`src/rtl/mem_system_pkg.sv`:
```
// ============================================================================
// Module      : mem_system_pkg
// Description : Shared constants and types for the memory access master:
//               region base addresses, FSM state encoding and status codes.
// Revision    : 1.0 - initial release
// ============================================================================
`default_nettype none

package mem_system_pkg;

    localparam logic [31:0] RAM_BASE = 32'h1001_0000;
    localparam logic [31:0] ROM_BASE = 32'h0040_0000;

    typedef enum logic [1:0] {
        ST_IDLE  = 2'd0,
        ST_WRITE = 2'd1,
        ST_READ  = 2'd2,
        ST_RESP  = 2'd3
    } state_t;

    localparam logic [1:0] ERR_NONE      = 2'b00;
    localparam logic [1:0] ERR_MISALIGN  = 2'b01;
    localparam logic [1:0] ERR_UNMAPPED  = 2'b10;
    localparam logic [1:0] ERR_ROM_WRITE = 2'b11;

endpackage

`default_nettype wire

```
`src/rtl/mem_addr_decoder.sv`:
```
// ============================================================================
// Module      : mem_addr_decoder
// Description : Combinational MIPS memory-map decoder. Flags RAM/ROM hits and
//               classifies the access as OK, misaligned, unmapped or ROM store.
// Revision    : 1.0 - initial release
// ============================================================================
`default_nettype none

module mem_addr_decoder #(
    parameter int                     DATA_WIDTH   = 32,
    parameter int                     MEMORY_DEPTH = 32,
    parameter logic [DATA_WIDTH-1:0]  RAM_BASE     = mem_system_pkg::RAM_BASE,
    parameter logic [DATA_WIDTH-1:0]  ROM_BASE     = mem_system_pkg::ROM_BASE
) (
    input  logic [DATA_WIDTH-1:0] address,
    input  logic                  write,
    output logic                  is_ram,
    output logic                  is_rom,
    output logic [1:0]            error
);
    import mem_system_pkg::*;

    // One extra bit keeps BASE + span from wrapping at the top of the map.
    localparam int              EW     = DATA_WIDTH + 1;
    localparam logic [EW-1:0]   SPAN   = EW'(MEMORY_DEPTH * 4);
    localparam logic [EW-1:0]   RAM_LO = {1'b0, RAM_BASE};
    localparam logic [EW-1:0]   RAM_HI = RAM_LO + SPAN;
    localparam logic [EW-1:0]   ROM_LO = {1'b0, ROM_BASE};
    localparam logic [EW-1:0]   ROM_HI = ROM_LO + SPAN;

    logic [EW-1:0] addr_ext;
    assign addr_ext = {1'b0, address};

    // Region match and prioritised error classification.
    always_comb begin
        is_ram = (addr_ext >= RAM_LO) && (addr_ext < RAM_HI);
        is_rom = (addr_ext >= ROM_LO) && (addr_ext < ROM_HI);
        error  = ERR_NONE;
        if (address[1:0] != 2'b00) begin
            error = ERR_MISALIGN;
        end else if (!is_ram && !is_rom) begin
            error = ERR_UNMAPPED;
        end else if (is_rom && write) begin
            error = ERR_ROM_WRITE;
        end
    end

endmodule

`default_nettype wire

```
`src/rtl/mem_access_master.sv`:
```
// ============================================================================
// Module      : mem_access_master
// Description : Single-outstanding load/store initiator for the memory system.
//               Decodes the request, drives one write cycle or a fixed-latency
//               read, and returns data/status on a valid/ready response port.
// Revision    : 1.0 - initial release
// ============================================================================
`default_nettype none

module mem_access_master #(
    parameter int                     DATA_WIDTH   = 32,
    parameter int                     MEMORY_DEPTH = 32,
    parameter logic [DATA_WIDTH-1:0]  RAM_BASE     = mem_system_pkg::RAM_BASE,
    parameter logic [DATA_WIDTH-1:0]  ROM_BASE     = mem_system_pkg::ROM_BASE,
    parameter int                     READ_LATENCY = 1
) (
    input  logic                  clk,
    input  logic                  reset,
    input  logic                  req_valid_i,
    output logic                  req_ready_o,
    input  logic                  req_write_i,
    input  logic [DATA_WIDTH-1:0] req_address_i,
    input  logic [DATA_WIDTH-1:0] req_wdata_i,
    output logic                  rsp_valid_o,
    input  logic                  rsp_ready_i,
    output logic [DATA_WIDTH-1:0] rsp_rdata_o,
    output logic [1:0]            rsp_error_o,
    output logic                  mem_write_enable_o,
    output logic [DATA_WIDTH-1:0] mem_address_o,
    output logic [DATA_WIDTH-1:0] mem_write_data_o,
    input  logic [DATA_WIDTH-1:0] mem_read_data_i
);
    import mem_system_pkg::*;

    // Counter reaches 0 in the last READ cycle, when read data is valid.
    localparam logic [1:0] LAT_INIT = 2'(READ_LATENCY - 1);

    state_t     state;
    state_t     state_next;
    logic [1:0] lat_cnt;
    logic       dec_is_ram;
    logic       dec_is_rom;
    logic [1:0] dec_error;
    logic       legal;

    mem_addr_decoder #(
        .DATA_WIDTH   (DATA_WIDTH),
        .MEMORY_DEPTH (MEMORY_DEPTH),
        .RAM_BASE     (RAM_BASE),
        .ROM_BASE     (ROM_BASE)
    ) u_decoder (
        .address (req_address_i),
        .write   (req_write_i),
        .is_ram  (dec_is_ram),
        .is_rom  (dec_is_rom),
        .error   (dec_error)
    );

    assign legal = (dec_error == ERR_NONE) && (dec_is_ram || dec_is_rom);

    // State register.
    always_ff @(posedge clk) begin
        if (!reset) begin
            state <= ST_IDLE;
        end else begin
            state <= state_next;
        end
    end

    // Next-state decode and state-derived handshake/strobe outputs.
    always_comb begin
        state_next         = state;
        req_ready_o        = 1'b0;
        rsp_valid_o        = 1'b0;
        mem_write_enable_o = 1'b0;
        case (state)
            ST_IDLE: begin
                req_ready_o = 1'b1;
                if (req_valid_i) begin
                    if (!legal)           state_next = ST_RESP;
                    else if (req_write_i) state_next = ST_WRITE;
                    else                  state_next = ST_READ;
                end
            end
            ST_WRITE: begin
                mem_write_enable_o = 1'b1;
                state_next         = ST_RESP;
            end
            ST_READ: begin
                if (lat_cnt == 2'd0) state_next = ST_RESP;
            end
            ST_RESP: begin
                rsp_valid_o = 1'b1;
                if (rsp_ready_i) state_next = ST_IDLE;
            end
            default: state_next = ST_IDLE;
        endcase
    end

    // Request capture, latency count, read-data capture and response clear.
    // Memory-side address/data only move for legal requests so an error never
    // disturbs the memory bus.
    always_ff @(posedge clk) begin
        if (!reset) begin
            lat_cnt          <= 2'd0;
            mem_address_o    <= '0;
            mem_write_data_o <= '0;
            rsp_rdata_o      <= '0;
            rsp_error_o      <= ERR_NONE;
        end else begin
            case (state)
                ST_IDLE: begin
                    if (req_valid_i) begin
                        rsp_error_o <= dec_error;
                        lat_cnt     <= LAT_INIT;
                        if (legal) begin
                            mem_address_o    <= req_address_i;
                            mem_write_data_o <= req_wdata_i;
                        end
                    end
                end
                ST_READ: begin
                    if (lat_cnt == 2'd0) begin
                        rsp_rdata_o <= mem_read_data_i;
                    end else begin
                        lat_cnt <= lat_cnt - 2'd1;
                    end
                end
                ST_RESP: begin
                    if (rsp_ready_i) begin
                        rsp_rdata_o <= '0;
                        rsp_error_o <= ERR_NONE;
                    end
                end
                default: ;
            endcase
        end
    end

endmodule

`default_nettype wire

```
`config.mk`:
```
export PLATFORM = asap7
export DESIGN_NAME = mem_access_master
export DESIGN_NICKNAME = d
export VERILOG_FILES = /design/src/rtl/mem_system_pkg.sv /design/src/rtl/mem_addr_decoder.sv /design/src/rtl/mem_access_master.sv
export SDC_FILE = /design/constraint.sdc
export NUM_CORES = 1
export LEC_CHECK = 0
export BUFFER_PORTS_ARGS = -buffer_cell BUFx2_ASAP7_75t_R
export CAP_MARGIN = 10
export CORE_AREA = 1 1 16.9 17.1
export CORNER = WC
export DETAILED_ROUTE_END_ITERATION = 7
export DIE_AREA = 0 0 17.9 18.1
export PLACE_DENSITY_LB_ADDON = 0.25
export SLEW_MARGIN = 20
export SYNTH_ARGS = -nofsm -noshare
export SYNTH_HDL_FRONTEND = slang
export SYNTH_SLANG_ARGS = --single-unit
```
`constraint.sdc`:
```
# times in ps, capacitances in fF
create_clock -name clk -period 590 [get_ports clk]
set_clock_uncertainty 15 [all_clocks]
set_input_delay 59 -clock clk [delete_from_list [all_inputs] [get_ports clk]]
set_output_delay 59 -clock clk [all_outputs]
set_load 5 [all_outputs]
```
==> results by group, run 1 <==
GRT
  – Global-route wire length before repair: 2.41 mm
  – Gr ovfl total: 0
  – Number of global-route vias before repair: 4776
  – Global Route Usage Sum: 0.0581
  – Largest net degree at the start of global routing: 61

Critical path
  – Class of the most critical setup path: flip-flop to flip-flop
  – Worst reg2reg setup slack: 96 ps
  – Data arrival at the endpoint of the critical path: 557 ps
  – Source of the worst register-to-register timing path: state[0]$_SDFFE_PN0P_
  – Critical Path Start: state[0]$_SDFFE_PN0P_
  – Crit start category: flip-flop
  – R2R cell count: 5
  – Reg2Reg Capture Point: mem_address_o[28]$_SDFFE_PN0P_
  – Largest fanout of any net on the critical path: 19
  – Required time of the critical path: 654 ps
  – Endpoint class of the critical path: flip-flop

Logic synthesis
  – Number of warnings issued by yosys: 1
  – Distinct cell type count after synthesis: 22
  – Mapped Nets: 602
  – Top cells by area, synth: DFFHQNx1 (48%), AND2x2 (11%), INVx1 (7.6%)
  – Post-synthesis sequential area ratio: 0.478
  – Average size of a mapped cell: 0.124 um^2
  – Fraction of registers with async set or reset after synthesis: 0
  – Cell area after synthesis: 62.2 um^2
  – Area leader, netlist: DFFHQNx1
  – Post-Synthesis Cells: 501
  – Most used flip-flop cell after synthesis: DFFHQNx1
  – Area share of the largest cell type after synthesis: 0.478
  – Register bit total from synthesis: 102

Hold path
  – Worst hold path class: primary input to flip-flop
  – Worst hold stages: 4
  – WHS Endpoint: state[0]$_SDFFE_PN0P_
  – Hold path startpoint: rsp_ready_i

Floorplanning
  – Io pins: 202
  – Width of the die: 17.9 um
  – Starting density of the core: 0.247
  – Area inside the core boundary: 252 um^2
  – Chip height: 18.1 um
  – Cell row count: 59
  – Die area: 324 um^2

Final layout
  – Layout area overhead: 38.7%
  – Commonest cells after routing, fill and taps aside: BUFx2 (282), INVx1 (108), DFFHQNx1 (102)
  – Nets: 863
  – Non-Filler Instances: 885
  – Most common cell after layout, fill and taps aside: BUFx2
  – Antenna fix cells: 0
  – Design Area, Final: 86.3 um^2
  – Fraction of layout cells with a size suffix above 1: 0.503

Route
  – Sum of routed wire length over all layers: 1.56 mm
  – DRC violations left: 0
  – Drt first-iter violations: 104
  – Mean number of vias per cell: 5.65
  – Post-DR wirelength/cell: 1.76 um
  – Number of detailed-route iterations in the first pass: 4
  – Count of vias placed by the detailed router: 4998
  – Number of nets with antenna violations after routing: 0

STA
  – Fmax: 2030 MHz
  – Final setup violating endpoints: 0
  – Slew Viols, Final: 0
  – Period utilization: 0.837
  – Slew at the pin with the worst max-slew slack: 220 ps
  – Unrepaired setup endpoints after global routing: false
  – Time the final worst path needs with I/O delays and setup: 494 ps
  – Sum of negative setup slack: 0 ps
  – Number of hold violations in the final report: 0
  – Max_slew headroom: 0.313

Pwr
  – Static Leak: 1170 nW
  – Largest vdd supply drop: 1.30 mV
  – Overall power of the completed layout: 0.321 mW
  – Total power per unit cell area: 3720 nW/um^2

Place
  – Post-Place Cell Area: 78.6 um^2
  – Placed cells: 796
  – Detail Placement HPWL: 1.13 mm
  – Placer congestion estimate: 0.548
  – # port buffers: 201

Clock network
  – Clk Latency, worst-skew pair: 99 ps
  – # H-tree levels: 3
  – Number of clock sinks: 102
  – Number of buffers on the longest clock path: 2
  – Clock edge transition at the registers on the reported setup and hold paths: 49 ps
  – Number of resized instances in the post-cts repair step: 0
  – TritonCTS clock tree: built
  – Clock buffers created by TritonCTS: 9
  – Clock Root Buffer: BUFx4

Outcome
  – Run status: finished, final reports clean

Run
  – Max-cap violation count: 0
cells by family after synthesis:
family,share of synthesized area
AOI/OAI and AO/OA,0.152
buffers and inverters,0.121
and+or+nand+nor,0.249
DFF,0.478
synth_stat cells, drive strengths merged (2+ instances only):
library cell / count
AND2: 77
NAND2: 3
OAI22: 2
OR4: 8
AO22: 32
AO21: 44
NOR2: 27
AND3: 3
AOI211: 3
AND4: 41
OR3: 6
BUF: 37
DFFHQN: 102
INV: 108
OA211: 3
where the power goes:
group,switching (mW),internal (mW),leakage (nW)
sequential,0.00175,0.168,261
clock,0.0622,0.0292,28.7
combinational,0.0313,0.0280,883
layer usage:
layer / GRT usage / wire (um) / part of all wire
M2: 0.133 / 658 / 0.42
M3: 0.106 / 680 / 0.44
M4: 0.0272 / 146 / 0.094
M5: 0.0202 / 75 / 0.048
M6: 0 / 0 / 0
M7: 0 / 0 / 0
worst max-delay path by stage:
stage,depth (start not counted),to
final,5,mem_address_o[28]$_SDFFE_PN0P_
after detailed placement,8,mem_address_o[0]$_SDFFE_PN0P_
after global placement,5,mem_address_o[28]$_SDFFE_PN0P_
after global routing,5,mem_address_o[28]$_SDFFE_PN0P_
after CTS,5,mem_address_o[28]$_SDFFE_PN0P_
after floorplan,6,mem_write_data_o[15]$_SDFFE_PN0P_
repair_timing:
item / 4_1_cts / 5_1_grt
setup buffers: 0 / 0
hold buffers: 73 / 0
hold endpoints to repair: 73 / 0
cell type report:
class                      count  area (um^2)
clock buffer                   9        0.919
clock inverter                 7         1.39
fill                        1239          166
inverter                     108         4.72
multi-input combinational    254         25.0
sequential                   102         29.7
tap                          118         3.44
timing repair buffer         287         21.1
per-stage QoR:
stage	util	hold WS (ps)	worst slack, ps
after CTS	0.342	2.16	91.5
final	0.342	8.29	96.2
after global routing	0.342	0.272	74.0
after global placement	0.312	66.2	98.2
after floorplan	-	62.3	151
after detailed placement	0.312	65.6	95.6
state kept, by name (all words and copies together) (netlist names):
| register | flops |
|---|---|
| lat_cnt | 2 |
| mem_address_o | 32 |
| mem_write_data_o | 32 |
| rsp_error_o | 2 |
| rsp_rdata_o | 32 |
| state | 2 |
worst max-delay path: stages, from the launching register on:
cell      delay (ps)
DFFHQNx1         116
AND2x2            62
AND3x1           102
BUFx3             83
AND4x1            63
AO21x1            29
No activity file was read; power rests on OpenSTA's default activity.
==> run 2: changes to the inputs <==
==> constraint.sdc (replaced) <==
# times in ps, capacitances in fF
create_clock -name clk -period 450 [get_ports clk]
set_clock_uncertainty 15 [all_clocks]
set_input_delay 45 -clock clk [delete_from_list [all_inputs] [get_ports clk]]
set_output_delay 45 -clock clk [all_outputs]
set_load 5 [all_outputs]
==> results by group, run 2 (synthesis results as in run 1) <==
Outcome
  – Run status: finished, final reports clean

GRT
  – Largest net degree at the start of global routing: 59 (-3.3%)
  – GR Layer Usage M3: 0.110 (+0.00382)
  – Number of global-route vias before repair: 5119 (+7.2%)
  – Gr ovfl total: 0 (unchanged)
  – Global Route Usage Sum: 0.0589 (+0.000750)
  – Grt peak-use layer: M2
  – Global-route wire length before repair: 2.46 mm (+1.7%)
  – M2 Usage GRT: 0.130 (-0.00246)
  – M4 global-route usage: 0.0265 (-0.000723)

Floorplanning
  – Die area: 324 um^2 (unchanged)
  – Io pins: 202 (unchanged)
  – Cell row count: 59 (unchanged)
  – Chip height: 18.1 um (unchanged)
  – Starting density of the core: 0.247 (unchanged)
  – Width of the die: 17.9 um (unchanged)
  – Area inside the core boundary: 252 um^2 (unchanged)

Route
  – Number of detailed-route iterations in the first pass: 3 (-1)
  – DRC violations left: 0 (unchanged)
  – M3 Wirelength: 690 um (+1.5%)
  – Drt first-iter violations: 50 (-52%)
  – Sum of M4 wire segment lengths after detailed routing: 159 um (+8.9%)
  – Number of nets with antenna violations after routing: 0 (unchanged)
  – Post-DR wirelength/cell: 1.68 um (-5.0%)
  – Count of vias placed by the detailed router: 5193 (+3.9%)
  – Mean number of vias per cell: 5.55 (-1.8%)
  – Sum of routed wire length over all layers: 1.57 mm (+0.51%)
  – Wire length on M2: 639 um (-2.9%)

Place
  – Detail Placement HPWL: 1.15 mm (+1.7%)
  – Placer congestion estimate: 0.556 (+1.5%)
  – # port buffers: 201 (unchanged)
  – Placed cells: 801 (+0.63%)

Critical path
  – Crit start category: flip-flop
  – Largest fanout of any net on the critical path: 21 (+2)
  – Worst path top cell family by delay: simple AND/OR/NAND/NOR gates
  – Number of buffer and inverter instances along the worst setup path: 3 (+2)
  – Cell-by-cell trace of the critical path: AND2x2 -> AND3x1 -> BUFx6f -> BUFx6f -> AND4x1 -> BUFx2 -> AO21x1
  – Longest individual stage delay on the worst path: 116 ps (about the same)
  – Worst reg2reg setup slack: 19 ps (-77 ps)
  – R2R cell count: 7 (+2)
  – CP Depth: 7 (+2)
  – Required time of the critical path: 515 ps (-138 ps)
  – Critical path's slowest cell: DFFHQNx1
  – Most used cell, CP: BUFx6f
  – Class of the most critical setup path: flip-flop to flip-flop
  – Endpoint class of the critical path: flip-flop
  – Data arrival at the endpoint of the critical path: 496 ps (-61 ps)

STA
  – Max_slew headroom: 0.600 (+0.287)
  – Final setup violating endpoints: 0 (unchanged)
  – Number of hold violations in the final report: 0 (unchanged)
  – Slew at the pin with the worst max-slew slack: 128 ps (-91.8 ps)
  – Period utilization: 0.958 (+0.121)
  – Sum of negative setup slack: 0 ps (unchanged)
  – Fmax: 2320 MHz (+15%)
  – Unrepaired setup endpoints after global routing: false
  – Slew Viols, Final: 0 (unchanged)
  – Worst-case hold slack: 3.07 ps (-5.22 ps)
  – Time the final worst path needs with I/O delays and setup: 431 ps (-62.6 ps)

Clock network
  – TritonCTS clock tree: built
  – Clock edge transition at the registers on the reported setup and hold paths: 50 ps (+2 ps)
  – Post-CTS Setup Bufs: 0 (unchanged)
  – # H-tree levels: 3 (unchanged)
  – Clock buffers created by TritonCTS: 9 (unchanged)
  – Number of clock sinks: 102 (unchanged)
  – Clock Root Buffer: BUFx4
  – Number of buffers on the longest clock path: 2 (unchanged)
  – Clk Latency, worst-skew pair: 99 ps (about the same)

Final layout
  – Layout area overhead: 45.9%
  – Antenna fix cells: 0 (unchanged)
  – Commonest cells after routing, fill and taps aside: BUFx2 (321), INVx1 (108), DFFHQNx1 (102)
  – FF/Latch Area: 29.7 um^2 (unchanged)
  – Non-Filler Instances: 936 (+5.8%)
  – Fraction of layout cells with a size suffix above 1: 0.534 (+0.0310)
  – Nets: 914 (+5.9%)
  – Fillers: 1263 (+1.9%)
  – Footprint of the multi-input gates: 25.0 um^2 (unchanged)
  – Most common cell after layout, fill and taps aside: BUFx2
  – Leading registers by flop count: mem_address_o x32, mem_write_data_o x32, rsp_rdata_o x32

Pwr
  – Static Leak: 1270 nW (+8.0%)
  – Largest vdd supply drop: 1.61 mV (+23%)
  – Total power per unit cell area: 4870 nW/um^2 (+31%)

Run
  – Max-cap violation count: 0 (unchanged)

Hold path
  – Worst hold stages: 4 (unchanged)
  – Worst hold path class: primary input to flip-flop
run 2: cell types whose count changed in the layout (fill, tap and decap cells not counted), sizes merged:
cell / delta
BUF: +53
CKINVDC: -1
INV: -1
run 2: metal layers:
layer,share of wire,up-vias
M7,0,-
M1,-,2222
M3,0.44,294
M5,0.050,0
M4,0.10,108
M2,0.41,2569
M6,0,0
run 2: path summary, 6_finish.rpt:
path                                               startpoint                                end
worst max-delay path                    state[0]$_SDFFE_PN0P_  mem_write_data_o[12]$_SDFFE_PN0P_
worst min-delay path                          req_wdata_i[15]  mem_write_data_o[15]$_SDFFE_PN0P_
worst max register to register          state[0]$_SDFFE_PN0P_  mem_write_data_o[12]$_SDFFE_PN0P_
worst min register to register  mem_address_o[7]$_SDFFE_PN0P_      mem_address_o[7]$_SDFFE_PN0P_
run 2: area by class of cell:
cell class	count	area share
Inverter	108	0.0520
Sequential cell	102	0.328
Clock inverter	5	0.0109
Multi-Input combinational cell	254	0.275
Clock buffer	11	0.0162
Tap cell	118	0.0379
Timing Repair Buffer	338	0.280
run 2: power by group:
group,total [mW],switching (mW),internal (mW)
Sequential,0.223,0.00268,0.220
Combinational,0.0843,0.0419,0.0414
Clock,0.135,0.0789,0.0559
Total,0.442,0.124,0.317
run 2: through the flow:
step | setup slack [ps] | power, mW | area [um^2] | util
2_1_floorplan | 25.2 | 0.280 | 62.2 | -
3_3_place_gp | 5.21 | 0.304 | 79.6 | 0.316
3_5_place_dp | 1.00 | 0.304 | 79.6 | 0.316
4_1_cts | 17.4 | 0.446 | 90.6 | 0.360
5_1_grt | 0.372 | 0.456 | 90.8 | 0.360
6_report | 18.8 | 0.442 | 90.8 | 0.360
run 2: what timing repair did:
item / 4_1_cts / 5_1_grt
hold buffers: 117 / 2
resized for setup: 0 / 0
endpoints found under the hold margin: 75 / 2
run 2: worst reg2reg max path, delay by kind of cell (launching register included):
kind / cells / stage delay [ps]
and+or+nand+nor: 3 / 143
DFF: 1 / 116
buffers and inverters: 3 / 118
AOI/OAI and AO/OA: 1 / 21
